## src/rtl/alu_pkg.sv

```systemverilog
// alu_pkg
//   Shared definitions for the ALU command path: the parser, the ALU itself
//   and the result transmitter all draw on these so that opcodes and
//   character codes have a single definition.
//   Contents:
//     OP_*      4-bit ALU opcodes (add, subtract, multiply, quotient, remainder)
//     CH_*      ASCII codes of the characters the parser recognises
//     state_t   parser FSM state encoding
//     decode_op maps an operator character to {is_operator, opcode}
package alu_pkg;

    localparam logic [3:0] OP_ADD = 4'b0000;
    localparam logic [3:0] OP_SUB = 4'b0001;
    localparam logic [3:0] OP_MUL = 4'b0010;
    localparam logic [3:0] OP_DIV = 4'b0100;
    localparam logic [3:0] OP_MOD = 4'b1000;

    localparam logic [7:0] CH_SPACE = 8'h20;
    localparam logic [7:0] CH_PCT   = 8'h25;
    localparam logic [7:0] CH_STAR  = 8'h2A;
    localparam logic [7:0] CH_PLUS  = 8'h2B;
    localparam logic [7:0] CH_MINUS = 8'h2D;
    localparam logic [7:0] CH_SLASH = 8'h2F;
    localparam logic [7:0] CH_0     = 8'h30;
    localparam logic [7:0] CH_9     = 8'h39;
    localparam logic [7:0] CH_CR    = 8'h0D;

    typedef enum logic [1:0] {
        ST_IDLE  = 2'd0,
        ST_NUM1  = 2'd1,
        ST_NUM2  = 2'd2,
        ST_DRAIN = 2'd3
    } state_t;

    // Upper bit flags a recognised operator, lower four bits carry its opcode.
    function automatic logic [4:0] decode_op(input logic [7:0] ch);
        logic [4:0] result;
        result = 5'b0_0000;
        case (ch)
            CH_PLUS:  result = {1'b1, OP_ADD};
            CH_MINUS: result = {1'b1, OP_SUB};
            CH_STAR:  result = {1'b1, OP_MUL};
            CH_SLASH: result = {1'b1, OP_DIV};
            CH_PCT:   result = {1'b1, OP_MOD};
            default:  result = 5'b0_0000;
        endcase
        return result;
    endfunction

endpackage

```

## src/rtl/dec_acc.sv

```systemverilog
// dec_acc
//   Combinational decimal digit accumulator used by the command parser.
//   Given the current accumulator and digit count it validates the incoming
//   byte as an ASCII digit and produces acc*10+digit plus the incremented
//   count, flagging when the new value exceeds 255 or too many digits have
//   been seen.
//   Ports:
//     digit_byte  in   received byte
//     acc_in      in   current 10-bit accumulator
//     cnt_in      in   digits accumulated so far
//     is_digit    out  byte is '0'..'9'
//     acc_out     out  acc_in*10 + digit (low 10 bits)
//     cnt_out     out  cnt_in + 1
//     overflow    out  digit would push value above 255 or count above MAX_DIGITS
module dec_acc
    import alu_pkg::*;
#(
    parameter int MAX_DIGITS = 3,
    parameter int CW         = 3
) (
    input  logic [7:0]    digit_byte,
    input  logic [9:0]    acc_in,
    input  logic [CW-1:0] cnt_in,
    output logic          is_digit,
    output logic [9:0]    acc_out,
    output logic [CW-1:0] cnt_out,
    output logic          overflow
);

    logic [3:0]  digit_val;
    logic [13:0] wide_sum;
    logic [CW:0] wide_cnt;

    // The product is formed wider than the stored accumulator so that a
    // value such as 255*10+9 is still seen whole by the overflow compare.
    assign is_digit  = (digit_byte >= CH_0) && (digit_byte <= CH_9);
    assign digit_val = digit_byte[3:0];
    assign wide_sum  = ({4'b0000, acc_in} * 14'd10) + {10'b0, digit_val};
    assign wide_cnt  = {1'b0, cnt_in} + {{CW{1'b0}}, 1'b1};
    assign acc_out   = wide_sum[9:0];
    assign cnt_out   = wide_cnt[CW-1:0];
    assign overflow  = is_digit &&
                       ((wide_sum > 14'd255) || (wide_cnt > (CW+1)'(MAX_DIGITS)));

endmodule

```

## src/rtl/alu_cmd_parser.sv

```systemverilog
// alu_cmd_parser
//   Parses ASCII command lines of the form <num1><op><num2><TERM_CHAR>
//   arriving one byte per rx_valid strobe and hands the decoded operands and
//   opcode to the ALU. Spaces are ignored anywhere in a line. A well-formed
//   line produces a one-cycle cmd_valid pulse with updated num1/num2/oper;
//   a malformed line is discarded up to its terminator and produces a
//   one-cycle cmd_err pulse with the outputs left as they were.
//   Ports:
//     clk        in   clock, all state on rising edge
//     rst        in   asynchronous active-high reset
//     rx_data    in   received byte, qualified by rx_valid
//     rx_valid   in   one-cycle strobe per received byte
//     num1       out  first operand (registered)
//     num2       out  second operand (registered)
//     oper       out  ALU opcode (registered)
//     cmd_valid  out  pulse: new num1/num2/oper
//     cmd_err    out  pulse: malformed line discarded
//   Build option:
//     ALU_DIV0_CHECK_EN  when defined, '/' or '%' with a zero second operand
//                        is reported with cmd_err instead of being committed.
module alu_cmd_parser
    import alu_pkg::*;
#(
    parameter logic [7:0] TERM_CHAR  = 8'h0D,
    parameter int         MAX_DIGITS = 3
) (
    input  logic       clk,
    input  logic       rst,
    input  logic [7:0] rx_data,
    input  logic       rx_valid,
    output logic [7:0] num1,
    output logic [7:0] num2,
    output logic [3:0] oper,
    output logic       cmd_valid,
    output logic       cmd_err
);

    localparam int CW = $clog2(MAX_DIGITS + 1) + 1;

    state_t        state, state_nxt;
    logic [9:0]    acc, acc_nxt;
    logic [CW-1:0] cnt, cnt_nxt;
    logic [7:0]    shadow_num1, shadow_num1_nxt;
    logic [3:0]    shadow_op, shadow_op_nxt;
    logic [7:0]    num1_nxt, num2_nxt;
    logic [3:0]    oper_nxt;
    logic          valid_nxt, err_nxt;

    logic [9:0]    acc_feed;
    logic [CW-1:0] cnt_feed;
    logic          is_digit, overflow;
    logic [9:0]    dig_acc;
    logic [CW-1:0] dig_cnt;
    logic          is_op;
    logic [3:0]    op_code;
    logic          div0;

    // A digit seen in IDLE starts a fresh operand, so the accumulator is fed
    // zero there regardless of what was left behind by an earlier line.
    assign acc_feed = (state == ST_IDLE) ? '0 : acc;
    assign cnt_feed = (state == ST_IDLE) ? '0 : cnt;

    dec_acc #(
        .MAX_DIGITS (MAX_DIGITS),
        .CW         (CW)
    ) u_dec_acc (
        .digit_byte (rx_data),
        .acc_in     (acc_feed),
        .cnt_in     (cnt_feed),
        .is_digit   (is_digit),
        .acc_out    (dig_acc),
        .cnt_out    (dig_cnt),
        .overflow   (overflow)
    );

    assign {is_op, op_code} = decode_op(rx_data);

    // In NUM2 the accumulator holds the second operand, so a zero there with
    // a division opcode latched means the ALU would divide by zero.
`ifdef ALU_DIV0_CHECK_EN
    assign div0 = ((shadow_op == OP_DIV) || (shadow_op == OP_MOD)) && (acc == '0);
`else
    assign div0 = 1'b0;
`endif

    // Next-state and datapath logic. Only strobed, non-space bytes move the
    // parser; everything holds otherwise and the two pulses default low so
    // they last exactly one cycle. The first operand and opcode wait in
    // shadow registers until the terminator proves the whole line good.
    always_comb begin
        state_nxt       = state;
        acc_nxt         = acc;
        cnt_nxt         = cnt;
        shadow_num1_nxt = shadow_num1;
        shadow_op_nxt   = shadow_op;
        num1_nxt        = num1;
        num2_nxt        = num2;
        oper_nxt        = oper;
        valid_nxt       = 1'b0;
        err_nxt         = 1'b0;

        if (rx_valid && (rx_data != CH_SPACE)) begin
            case (state)
                ST_IDLE: begin
                    if (is_digit && !overflow) begin
                        acc_nxt   = dig_acc;
                        cnt_nxt   = dig_cnt;
                        state_nxt = ST_NUM1;
                    end else if (rx_data != TERM_CHAR) begin
                        state_nxt = ST_DRAIN;
                    end
                end

                ST_NUM1: begin
                    if (is_digit) begin
                        if (overflow) begin
                            state_nxt = ST_DRAIN;
                        end else begin
                            acc_nxt = dig_acc;
                            cnt_nxt = dig_cnt;
                        end
                    end else if (is_op && (cnt != '0)) begin
                        shadow_num1_nxt = acc[7:0];
                        shadow_op_nxt   = op_code;
                        acc_nxt         = '0;
                        cnt_nxt         = '0;
                        state_nxt       = ST_NUM2;
                    end else if (rx_data == TERM_CHAR) begin
                        err_nxt   = 1'b1;
                        acc_nxt   = '0;
                        cnt_nxt   = '0;
                        state_nxt = ST_IDLE;
                    end else begin
                        state_nxt = ST_DRAIN;
                    end
                end

                ST_NUM2: begin
                    if (is_digit) begin
                        if (overflow) begin
                            state_nxt = ST_DRAIN;
                        end else begin
                            acc_nxt = dig_acc;
                            cnt_nxt = dig_cnt;
                        end
                    end else if (rx_data == TERM_CHAR) begin
                        if ((cnt != '0) && !div0) begin
                            num1_nxt  = shadow_num1;
                            num2_nxt  = acc[7:0];
                            oper_nxt  = shadow_op;
                            valid_nxt = 1'b1;
                        end else begin
                            err_nxt = 1'b1;
                        end
                        acc_nxt   = '0;
                        cnt_nxt   = '0;
                        state_nxt = ST_IDLE;
                    end else begin
                        state_nxt = ST_DRAIN;
                    end
                end

                ST_DRAIN: begin
                    if (rx_data == TERM_CHAR) begin
                        err_nxt   = 1'b1;
                        acc_nxt   = '0;
                        cnt_nxt   = '0;
                        state_nxt = ST_IDLE;
                    end
                end

                default: begin
                    state_nxt = ST_IDLE;
                end
            endcase
        end
    end

    // State and output registers. Reset drops any partial line silently and
    // returns every visible output to zero.
    always_ff @(posedge clk or posedge rst) begin
        if (rst) begin
            state       <= ST_IDLE;
            acc         <= '0;
            cnt         <= '0;
            shadow_num1 <= 8'h00;
            shadow_op   <= OP_ADD;
            num1        <= 8'h00;
            num2        <= 8'h00;
            oper        <= 4'b0000;
            cmd_valid   <= 1'b0;
            cmd_err     <= 1'b0;
        end else begin
            state       <= state_nxt;
            acc         <= acc_nxt;
            cnt         <= cnt_nxt;
            shadow_num1 <= shadow_num1_nxt;
            shadow_op   <= shadow_op_nxt;
            num1        <= num1_nxt;
            num2        <= num2_nxt;
            oper        <= oper_nxt;
            cmd_valid   <= valid_nxt;
            cmd_err     <= err_nxt;
        end
    end

endmodule

```

## config.mk

```make
export PLATFORM = asap7
export DESIGN_NAME = alu_cmd_parser
export DESIGN_NICKNAME = d
export VERILOG_FILES = /design/src/rtl/alu_pkg.sv /design/src/rtl/dec_acc.sv /design/src/rtl/alu_cmd_parser.sv
export SDC_FILE = /design/constraint.sdc
export NUM_CORES = 1
export LEC_CHECK = 0
export BUFFER_PORTS_ARGS = -buffer_cell BUFx2_ASAP7_75t_R
export CORE_MARGIN = 1
export CORE_UTILIZATION = 40
export CORNER = TC
export CTS_BUF_LIST = BUFx8_ASAP7_75t_R
export CTS_CLUSTER_SIZE = 10
export DETAILED_ROUTE_END_ITERATION = 7
export SETUP_SLACK_MARGIN = 15.0
export SLEW_MARGIN = 20
export SYNTH_ARGS = -nofsm -noshare
export SYNTH_HDL_FRONTEND = slang
export SYNTH_SLANG_ARGS = --single-unit
```

## constraint.sdc

```tcl
# times in ps, capacitances in fF
create_clock -name clk -period 710 [get_ports clk]
set_input_delay 35.5 -clock clk [delete_from_list [all_inputs] [get_ports clk]]
set_output_delay 35.5 -clock clk [all_outputs]
set_load 3 [all_outputs]
```

* After elaboration in Yosys (flattened, before gate mapping)
Index checks and enable logic that the tools add are counted.
** Word-level totals
- Word-level logic and storage cells :: 84
- Output and inout port bits :: 22
- Input port bits :: 11
- Flip-flop bits (word level) :: 49
** Operators by class
- Equality and inequality tests :: 14
- Muxes and demuxes :: 39
- $lt $le $gt $ge :: 4
- Multipliers :: 1
- Reductions and logical operators :: 13
- Add/subtract/negate cells :: 2
- Bitwise operators :: 1
** Operators with widths (number)
- two-way mux 10 bit :: 7
- equality test 8 x 6 -> 1 bit, second input constant :: 5
- case mux 10 bit (4 select lines) :: 1
- case mux 5 bit (5 select lines) :: 1
- two-way mux 3 bit :: 7
- two-way mux 2 bit :: 8
- adder 14 x 4 -> 14 bit :: 1
- greater-than comparator 14 x 8 -> 1 bit, second input constant :: 1
- multiplier 10 x 3 -> 13 bit, second input constant :: 1
- two-way mux 1 bit :: 12
- case mux 3 bit (4 select lines) :: 1
- equality test 8 x 4 -> 1 bit, second input constant :: 1
- >= comparator 8 x 6 -> 1 bit, second input constant :: 1
- <= comparator 8 x 6 -> 1 bit, second input constant :: 1
- inequality test 8 x 4 -> 1 bit, second input constant :: 1
- inequality test 8 x 6 -> 1 bit, second input constant :: 1
- case mux 2 bit (4 select lines) :: 1
- logical AND 1 bit :: 5
- AND reduction 5 bit :: 1
- adder 3 x 1 -> 4 bit, second input constant :: 1
- equality test 2 bit, second input constant :: 2
- greater-than comparator 4 x 2 -> 1 bit, second input constant :: 1
- AND reduction 4 bit :: 1
- inequality test 3 x 1 -> 1 bit, second input constant :: 1
- other kinds (11) :: 11

* Depth between registers and ports, before layout
Gate-level depths: netlist of the first run.
- Word-level depth :: 11
- Gate-level depth with buffers :: 15
- Mapped depth without buffers :: 12

* Modules after synthesis
A second synthesis of the first run with hierarchy kept.
** Unflattened totals
- Cell total of the unflattened synthesis :: 353
- Area, all modules :: 48.581 um^2
** Modules (own cells, without submodules)
- alu_cmd_parser :: times used 1, cells each 264, sequential area each 18.575 um^2, area an instance 37.689 um^2
- dec_acc :: times used 1, cells each 89, sequential area each 0.000 um^2, area an instance 10.891 um^2

* Worst setup path after synthesis of the first run
OpenSTA, ideal clock, no wires.
- Path kind :: flip-flop to flip-flop
- Start :: register state[0]
- End :: register acc[0]
- Clock period less this slack :: 508.5 ps
- Setup time :: 8.7 ps
- Data required time :: 701.3 ps
- Cell stages (with the launch flop) :: 14
- Arrival time :: 499.9 ps
- Setup slack :: 201.5 ps
- Path buffers :: 3
- Cell sequence :: DFFASRHQNx1 -> BUFx2 -> NAND2x1 -> BUFx2 -> AND3x1 -> FAx1 -> AOI221x1 -> AND3x1 -> AND2x2 -> OR3x2 -> OR3x2 -> AO221x1 -> BUFx6f -> AO221x1
** On the way
- Word-level cells in the longest chain between the ends :: 11
- Elaborated cells between the ends (all ways) :: 21
- Those cells by class :: add/sub: 2; mul: 1; order compare: 2; eq/ne: 4; mux: 6; reduce/logical: 6
** Ends and longest elaborated chain
- start, declared :: line alu_cmd_parser.sv:40 : state_t state, state_nxt;
- start signal, assigned :: line alu_cmd_parser.sv:194 : state <= state_nxt;
- parallel branches: the longest is 11 deep, another holds adder 14 x 4 -> 14 bit
- end signal, assigned :: line alu_cmd_parser.sv:195 : acc <= acc_nxt;
- end, declared :: line alu_cmd_parser.sv:41 : logic [9:0] acc, acc_nxt;
Parallel ways; which one is timed is not known.
A chain may end at the register's enable or synchronous reset.

* Worst setup path in the final report of the first run
- Start :: register state[1]
- End :: register acc[3]
** On the way
- Word-level cells in the longest chain between the ends :: 11
- Elaborated cells between the ends (all ways) :: 22
- Those cells by class :: add/sub: 2; mul: 1; order compare: 2; eq/ne: 4; mux: 7; reduce/logical: 6
** Ends and longest elaborated chain
- parallel branches: the longest is 11 deep, another holds adder 14 x 4 -> 14 bit
Parallel ways; which one is timed is not known. The select of a mux whose other input is x is not followed.

==> flow_metrics.tcl, run 1 <==
set metrics [dict create \
    power_density_nw_per_um2 3060 \
    cp_num_buf_inv 0 \
    drv_slew 0 \
    clockPowerShare_pct 35.2 \
    hold_buffers 0 \
    final_nets 434 \
    min_path_type "primary input to flip-flop" \
    ys_seq_area_share_pct 38.3 \
    dieArea_um2 169 \
    syn_area_um2 48.6 \
    period_needed_ps 584 \
    cts_setup_buffers 0 \
    synth.distinct_cells 39 \
    dr.pass1.iters 4 \
    clk_latency_ps 49 \
    worstMarginPinSlew_ps 216 \
    r2r_start "state[1]" \
    finalClockSkew_ps 2.93 \
    cp.arrival_ps 627 \
    rrSetupSlack_ps 126 \
    cp_slowest_cell "DFFASRHQNx1" \
    wirelength_um 873 \
    die_h_um 13.0 \
    dieWidth_um 13.0 \
    via_count 3319 \
    path_clk_slew_ps 21 \
    start_util_pct 41.0 \
    ant_nets 0 \
    fmax_ghz 1.71 \
    grt_max_degree 50 \
    synth_ff_type "DFFASRHQNx1" \
    path_cells "NAND2x1 > AND3x1 > FAx1 > AOI221x1 > AND3x1 > AND2x2 > OR3x2 > OR3x2 > AO221x1 > AO221x1" \
    syn2layout_area_growth_pct 13.0 \
    whs_ps 15.0 \
    ioPinCount 33 \
    num_antenna_cells 0 \
    htree_levels 2 \
    avgRoutedWirePerCell_um 1.74 \
    period_share_pct 82.2 \
    gr-total-overflow 0 \
    grt_setup_unrepaired "false" \
    drive_gt1_share_pct 30.2 \
    sw_frac_of_total_pct 35.1 \
    port_buffers 32 \
    status "complete, no violations" \
    synth-seq-cells 49 \
    synth.largest_area_cell "DFFASRHQNx1" \
    rows 40 \
    tns_ps 0 \
    critical_path_class "flip-flop to flip-flop" \
    avgSynthCellArea_um2 0.137 \
    startpoint "state[1]" \
    ys_top_cells_by_count "DFFASRHQNx1 (49), INVx1 (44), NAND2x1 (38)" \
    core_um2 118 \
    crit_required_ps 753 \
    drc 0 \
    routed_via_density 6.62 \
    cts.path.max_buffers 2 \
    gr-usage-all-layers_pct 6.58 \
    cts_tree "done" \
    dp_hpwl_um 648 \
    switchingPower_uw 58.9 \
    path_max_fanout 16 \
    r2r_cells 10 \
    netlist_instances 355 \
    p_int_uw 109 \
    ys_warn_count 1 \
    start_kind "flip-flop" \
    grt_pass1_wl_mm 1.45 \
    netlist.area_leader.share_pct 38.3 \
    cts_resized 0 \
    irDropWorstVdd_uv 1300 \
    sequentialPowerShare_pct 38.3 \
    maxCapViolations 0 \
    setup_violations 0 \
    slew_headroom_pct 32.4 \
    end_kind "flip-flop" \
    grt_pass1_vias 3063 \
    reg2reg_to "acc[3]" \
    p_leak_nw 44.2 \
    max_stage_delay_ps 102 \
    critical_path.endpoint "acc[3]" \
    crit_family "simple AND/OR/NAND/NOR gates" \
    gp_congestion 0.541 \
    cts_sinks 49 \
    synth.most_common_cell "DFFASRHQNx1" \
    initialDrtViolationCount 89 \
    numCtsBuffers 5 \
    ys_async_sr_fraction_pct 100 \
    synth.area.top_cells "DFFASRHQNx1 (38%), OA21x2 (6.9%), NAND2x1 (6.8%)" \
    hold_viol 0 \
    cts_root_buffer "BUFx8" \
    crit_cells 10 \
    p_comb_share_pct 26.5 \
]
## flip-flops by register name, indices dropped and copies added, names as in the netlist
name	count
shadow_op	4
shadow_num1	8
cmd_valid	1
state	2
oper	4
num2	8
cnt	3
num1	8
cmd_err	1
acc	10
## power groups by stage
stage          Sequential (mW)  Combinational [mW]  Clock (mW)
2_1_floorplan           0.0634              0.0425           0
3_3_place_gp            0.0660              0.0437           0
3_5_place_dp            0.0660              0.0440           0
4_1_cts                 0.0645              0.0441      0.0606
5_1_grt                 0.0647              0.0467      0.0629
6_report                0.0644              0.0445      0.0592
## worst min path at each step
stage                 start  slack [ps]            to  cells after the start
4_1_cts          rx_data[0]          15        acc[0]                      2
3_5_place_dp   shadow_op[1]          59  shadow_op[1]                      1
3_3_place_gp   shadow_op[1]          59  shadow_op[1]                      1
2_1_floorplan    rx_data[0]          45  shadow_op[1]                      2
6_report         rx_data[0]          15  shadow_op[1]                      3
5_1_grt          rx_data[0]          15        acc[0]                      2
## cells by family after synthesis
group,after synthesis,synth area share (%)
AOI/OAI and AO/OA,94,21.8
buffers and inverters,68,8.26
DFF,49,38.3
xor gates and xnor gates,22,7.36
and+or+nand+nor,116,22.4
other,1,0.0901
adders and majority gates,5,1.80
## worst min-delay path, cell delays in order
cell     delay (ps)
BUFx2            18
OR4x1            19
OAI21x1           8
## layout make-up
class,count,area [um2]
multi-input cells,237,25.9
well taps,80,2.33
flip-flops and latches,49,18.6
tie cells,49,2.14
clock buffers,6,1.05
fillers,619,63.5
inverters,44,1.94
repair buffers,34,2.51
clock inverters,2,0.408
## placed cells by master (no fill, tap or decap), drive strengths merged, types with 6 or more instances in the layout
cell type  count
NAND2         39
BUF           40
XOR2           9
DFFASRHQN     49
XNOR2         13
OAI21          9
OA211          6
OR4            6
TIEHI         49
OR3           17
AO21          18
OA21          33
AND3          12
NOR2           9
INV           45
AND2           9
AO221          7
AOI21          7
OR2            9
## per-stage QoR
stage	util (%)	total power, mW	setup slack (ps)	cell area [um2]	cells
2_1_floorplan	-	0.106	201	50.7	403
3_3_place_gp	45.1	0.110	137	53.4	493
3_5_place_dp	45.1	0.110	129	53.4	493
4_1_cts	46.4	0.169	128	54.9	501
5_1_grt	46.4	0.174	105	54.9	501
6_report	46.4	0.168	126	54.9	501
## per-layer routing
layer / wire (um) / vias to the layer above / GRT usage, %
M7: 0 / - / 0
M6: 0 / 0 / 0
M5: 17 / 0 / 1.66
M4: 64 / 16 / 1.70
M3: 439 / 152 / 13.2
M2: 352 / 1871 / 15.6
M1: - / 1280 / -
Note: power is estimated with default switching activity, not from simulation.
==> inputs of run 2 (changes only) <==
clock period = 601 ps   (was 710 ps; I/O delays follow)
==> run 2 against run 1 <==
Against the previous run: combinational power is 21% higher; final cell count is 0.20% higher; global-route usage is 0.20 points higher; critical path type unchanged; hold slack worse by 8.0 ps; clock skew is 0.21 ps higher.
==> flow_metrics.tcl, run 2 (synthesis results as in run 1) <==
set metrics [dict create \
    status "complete, no violations" \
    port_buffers 32 \
    htree_levels 2 \
    cts.path.max_buffers 2 \
    ioPinCount 33 \
    cp.arrival_ps 560 \
    num_antenna_cells 0 \
    power_density_nw_per_um2 3530 \
    hold_path_startpoint "rx_data[0]" \
    cp_num_buf_inv 0 \
    rrSetupSlack_ps 85 \
    cp_slowest_cell "DFFASRHQNx1" \
    drc 0 \
    crit_family "simple AND/OR/NAND/NOR gates" \
    fin_cells 502 \
    m2_usage_pct 16.2 \
    place_inst 495 \
    period_share_pct 85.8 \
    use_m4_pct 1.72 \
    dp_hpwl_um 657 \
    slew_headroom_pct 31.5 \
    final_area_um2 54.7 \
    tns_ps 0 \
    hold_viol 0 \
    dr.pass1.iters 4 \
    hold_buffers 0 \
    r2r_cells 10 \
    wl_m3_um 457 \
    r2r_start "acc[3]" \
    setup_violations 0 \
    holdPathStages 3 \
    routedLengthm2_um 364 \
    start_kind "flip-flop" \
    final_cell_mix "DFFASRHQNx1 (49), TIEHIx1 (49), INVx1 (43), NAND2x1 (38), OA21x2 (33)" \
    fmax_ghz 1.94 \
    grt_pass1_vias 3061 \
    dr_wl_m4_um 66 \
    numCtsBuffers 5 \
    irDropWorstVdd_uv 1560 \
    dieArea_um2 169 \
    ant_nets 0 \
    start_util_pct 41.0 \
    power.total_uw 193 \
    cts_resized 0 \
    final_nets 436 \
    max_stage_delay_ps 91 \
    top_usage_layer "M2" \
    path_max_fanout 9 \
    top_register "acc" \
    grt_max_degree 50 \
    gr-usage-all-layers_pct 6.78 \
    grtUsagem3_pct 13.6 \
    crit_required_ps 645 \
    cts_setup_buffers 0 \
    via_count 3368 \
    routed_via_density 6.71 \
    worstMarginPinSlew_ps 219 \
    path_cells "XOR2x2 > AND3x1 > FAx1 > AOI221x1 > AND3x1 > AND2x2 > OR3x2 > OR3x2 > AO221x1 > AO221x1" \
    p_leak_nw 44.3 \
    wirelength_um 907 \
    maxCapViolations 0 \
    critical_path_class "flip-flop to flip-flop" \
    clk_latency_ps 50 \
    rows 40 \
    core_um2 118 \
    initialDrtViolationCount 117 \
    drv_slew 0 \
    min_to "shadow_op[1]" \
    cts_root_buffer "BUFx8" \
    dieWidth_um 13.0 \
    placed_area_um2 53.6 \
    min_path_type "primary input to flip-flop" \
    gr-total-overflow 0 \
    drive_gt1_share_pct 30.3 \
    reg2reg_to "acc[0]" \
    syn2layout_area_growth_pct 12.6 \
    path_clk_slew_ps 21 \
    avgRoutedWirePerCell_um 1.81 \
    grt_pass1_wl_mm 1.48 \
    largest_register_ffs 10 \
    cts_sinks 49 \
    gp_congestion 0.554 \
    period_needed_ps 516 \
    finalClockSkew_ps 3.14 \
    grt_setup_unrepaired "false" \
    cts_tree "done" \
    die_h_um 13.0 \
    end_kind "flip-flop" \
]
## run 2: layer usage
layer  vias up  share of wire (%)
M1        1282                  -
M2        1914                 40
M3         155                 50
M4          17                7.3
M5           0                2.1
M6           0                  0
M7           -                  0
## run 2: metrics by stage
step | setup slack (ps) | hold WS (ps) | util, %
4_1_cts | 87.0 | 8.10 | 46.2
5_1_grt | 69.5 | 8.67 | 46.2
6_report | 85.2 | 7.02 | 46.2
2_1_floorplan | 92.5 | 39.7 | -
3_5_place_dp | 88.2 | 58.6 | 45.3
3_3_place_gp | 96.8 | 58.7 | 45.3
## run 2: tightest hold or removal path: cells and delay by family
family	cells	cell delay (ps)
and+or+nand+nor	1	18
AOI/OAI and AO/OA	1	8
buffers and inverters	1	18
## run 2: layout make-up
type / instances / area [um2]
Inverter: 44 / 1.94
Sequential cell: 49 / 18.6
Multi-Input combinational cell: 237 / 25.9
Tie cell: 49 / 2.14
Clock buffer: 5 / 0.875
Tap cell: 80 / 2.33
Clock inverter: 2 / 0.190
Fill cell: 617 / 63.7
Timing Repair Buffer: 36 / 2.68
## run 2: power by group
group / switching (mW) / total, mW / internal [mW]
Combinational: 0.0298 / 0.0537 / 0.0238
Sequential: 0.00559 / 0.0750 / 0.0694
Clock: 0.0341 / 0.0645 / 0.0304
Total: 0.0695 / 0.193 / 0.124
## run 2: worst max path at each step
stage | from | end | slack (ps) | cells past startpoint
2_1_floorplan | state[0] | acc[0] | 92 | 13
3_3_place_gp | acc[4] | acc[3] | 97 | 12
3_5_place_dp | acc[3] | acc[3] | 88 | 12
4_1_cts | acc[3] | acc[0] | 87 | 10
5_1_grt | acc[3] | acc[0] | 69 | 12
6_report | acc[3] | acc[0] | 85 | 10
==> inputs of run 3 (changes only) <==
CORE_ASPECT_RATIO = 1.1   (was not set)
==> run 3 against run 2 <==
Against the previous run: critical path depth increased by 2; final cell count rose by 1.0%; clock power decreased by 0.6%; via count grew 0.36%; clock skew is 0.25 ps higher; die area about the same; critical path type unchanged.
==> flow_metrics.tcl, run 3 (synthesis results as in run 1) <==
set metrics [dict create \
    status "complete, no violations" \
    dieWidth_um 12.5 \
    via_count 3380 \
    drc 0 \
    power_density_nw_per_um2 3520 \
    final_util_pct 46.1 \
    ioPinCount 33 \
    r2r_start "acc[4]" \
    die_h_um 13.6 \
    num_antenna_cells 0 \
    path_cells "XOR2x2 > AND2x2 > FAx1 > AOI21x1 > AO32x1 > OAI21x1 > OA211x2 > OA33x2 > NAND2x2 > OR3x2 > AO221x1 > AO221x1" \
    max_stage_delay_ps 96 \
    place_inst 499 \
    timing.critical_path.mode_cell "AO221x1" \
    maxCapViolations 0 \
    finalClockSkew_ps 3.39 \
    final_nets 436 \
    largest_register_ffs 10 \
    final_cell_mix "DFFASRHQNx1 (49), TIEHIx1 (49), INVx1 (44), NAND2x1 (38), OA21x2 (33)" \
    fmax_ghz 1.93 \
    core_um2 119 \
    numCtsBuffers 5 \
    cts_setup_buffers 0 \
    period_needed_ps 519 \
    cts_resized 0 \
    top_register "acc" \
    routedLengthm2_um 370 \
    drv_slew 0 \
    hold_viol 0 \
    tns_ps 0 \
    grt_max_degree 50 \
    avgRoutedWirePerCell_um 1.79 \
    grt_pass1_vias 3077 \
    power.total_uw 193 \
    critical_path_class "flip-flop to flip-flop" \
    cp_slowest_cell "DFFASRHQNx1" \
    holdPathStages 3 \
    grt_pass1_wl_mm 1.48 \
    hold_path_startpoint "rx_data[0]" \
    cts_tree "done" \
    wl_m3_um 456 \
    rows 42 \
    dp_hpwl_um 656 \
    min_path_type "primary input to flip-flop" \
    start_kind "flip-flop" \
    final.fill_count 641 \
    path_clk_slew_ps 20 \
    initialDrtViolationCount 51 \
    hold_buffers 0 \
    grt_setup_unrepaired "false" \
    cts.path.max_buffers 2 \
    period_share_pct 86.4 \
    worstMarginPinSlew_ps 221 \
    r2r_cells 12 \
    drive_gt1_share_pct 30.3 \
    rrSetupSlack_ps 82 \
    gp_congestion 0.565 \
    port_buffers 32 \
    p_leak_nw 44.3 \
    start_util_pct 40.9 \
    dr.pass1.iters 3 \
    cts_sinks 49 \
    reg2reg_to "acc[0]" \
    dr_wl_m4_um 56 \
    multiInputGateArea_um2 25.9 \
    irDropWorstVdd_uv 1360 \
    gr-total-overflow 0 \
    cts_root_buffer "BUFx8" \
    syn2layout_area_growth_pct 12.9 \
    routed_via_density 6.67 \
    ant_nets 0 \
    seqCellArea_um2 18.6 \
    dieArea_um2 169 \
    setup_violations 0 \
    fin_cells 507 \
    path_max_fanout 9 \
    end_kind "flip-flop" \
    slew_headroom_pct 31.0 \
    cp.arrival_ps 551 \
    clk_latency_ps 50 \
    gr-usage-all-layers_pct 6.80 \
    crit_required_ps 633 \
    min_to "shadow_op[1]" \
    wirelength_um 906 \
    htree_levels 2 \
]
==> run 3: worst max-delay path by stage <==
stage          startpoint  endpoint
6_report           acc[4]    acc[0]
5_1_grt            acc[3]    acc[0]
4_1_cts            acc[3]    acc[0]
3_5_place_dp       acc[3]    acc[3]
3_3_place_gp       acc[4]    acc[0]
2_1_floorplan    state[0]    acc[0]
==> run 3: worst max-delay path: cells and delay by family, from the launching register on <==
kind,cells,cell delay [ps]
compound gates,7,238
flops,1,96
simple gates,3,77
xor+xnor,1,52
fa+ha+maj,1,36
==> run 3: through the flow <==
stage / worst slack, ps / instance area, um2 / hold slack, ps
3_5_place_dp: 84.1 / 53.7 / 59.6
2_1_floorplan: 92.5 / 50.7 / 39.7
4_1_cts: 84.1 / 54.8 / 8.85
5_1_grt: 68.5 / 54.8 / 8.77
3_3_place_gp: 97.6 / 53.7 / 58.7
6_report: 81.7 / 54.8 / 9.84
==> run 3: cell type report <==
type / count / area share [%]
multi-input cells: 237 / 47.3
flip-flops and latches: 49 / 33.9
repair buffers: 36 / 4.89
well taps: 84 / 4.47
tie cells: 49 / 3.91
inverters: 44 / 3.54
clock buffers: 5 / 1.60
clock inverters: 3 / 0.399
==> run 3: layer usage <==
layer / vias to the layer above / GRT usage [%] / share of wire, %
M7: - / 0 / 0
M6: 0 / 0 / 0
M5: 0 / 1.91 / 2.5
M4: 21 / 1.79 / 6.2
M3: 125 / 14.0 / 50
M2: 1951 / 15.4 / 41
M1: 1283 / - / -
==> run 3: power by group <==
part           total (mW)  switching [mW]  internal (mW)
Sequential         0.0751         0.00562         0.0694
Clock              0.0641          0.0336         0.0305
Combinational      0.0536          0.0297         0.0238
Total               0.193          0.0689          0.124
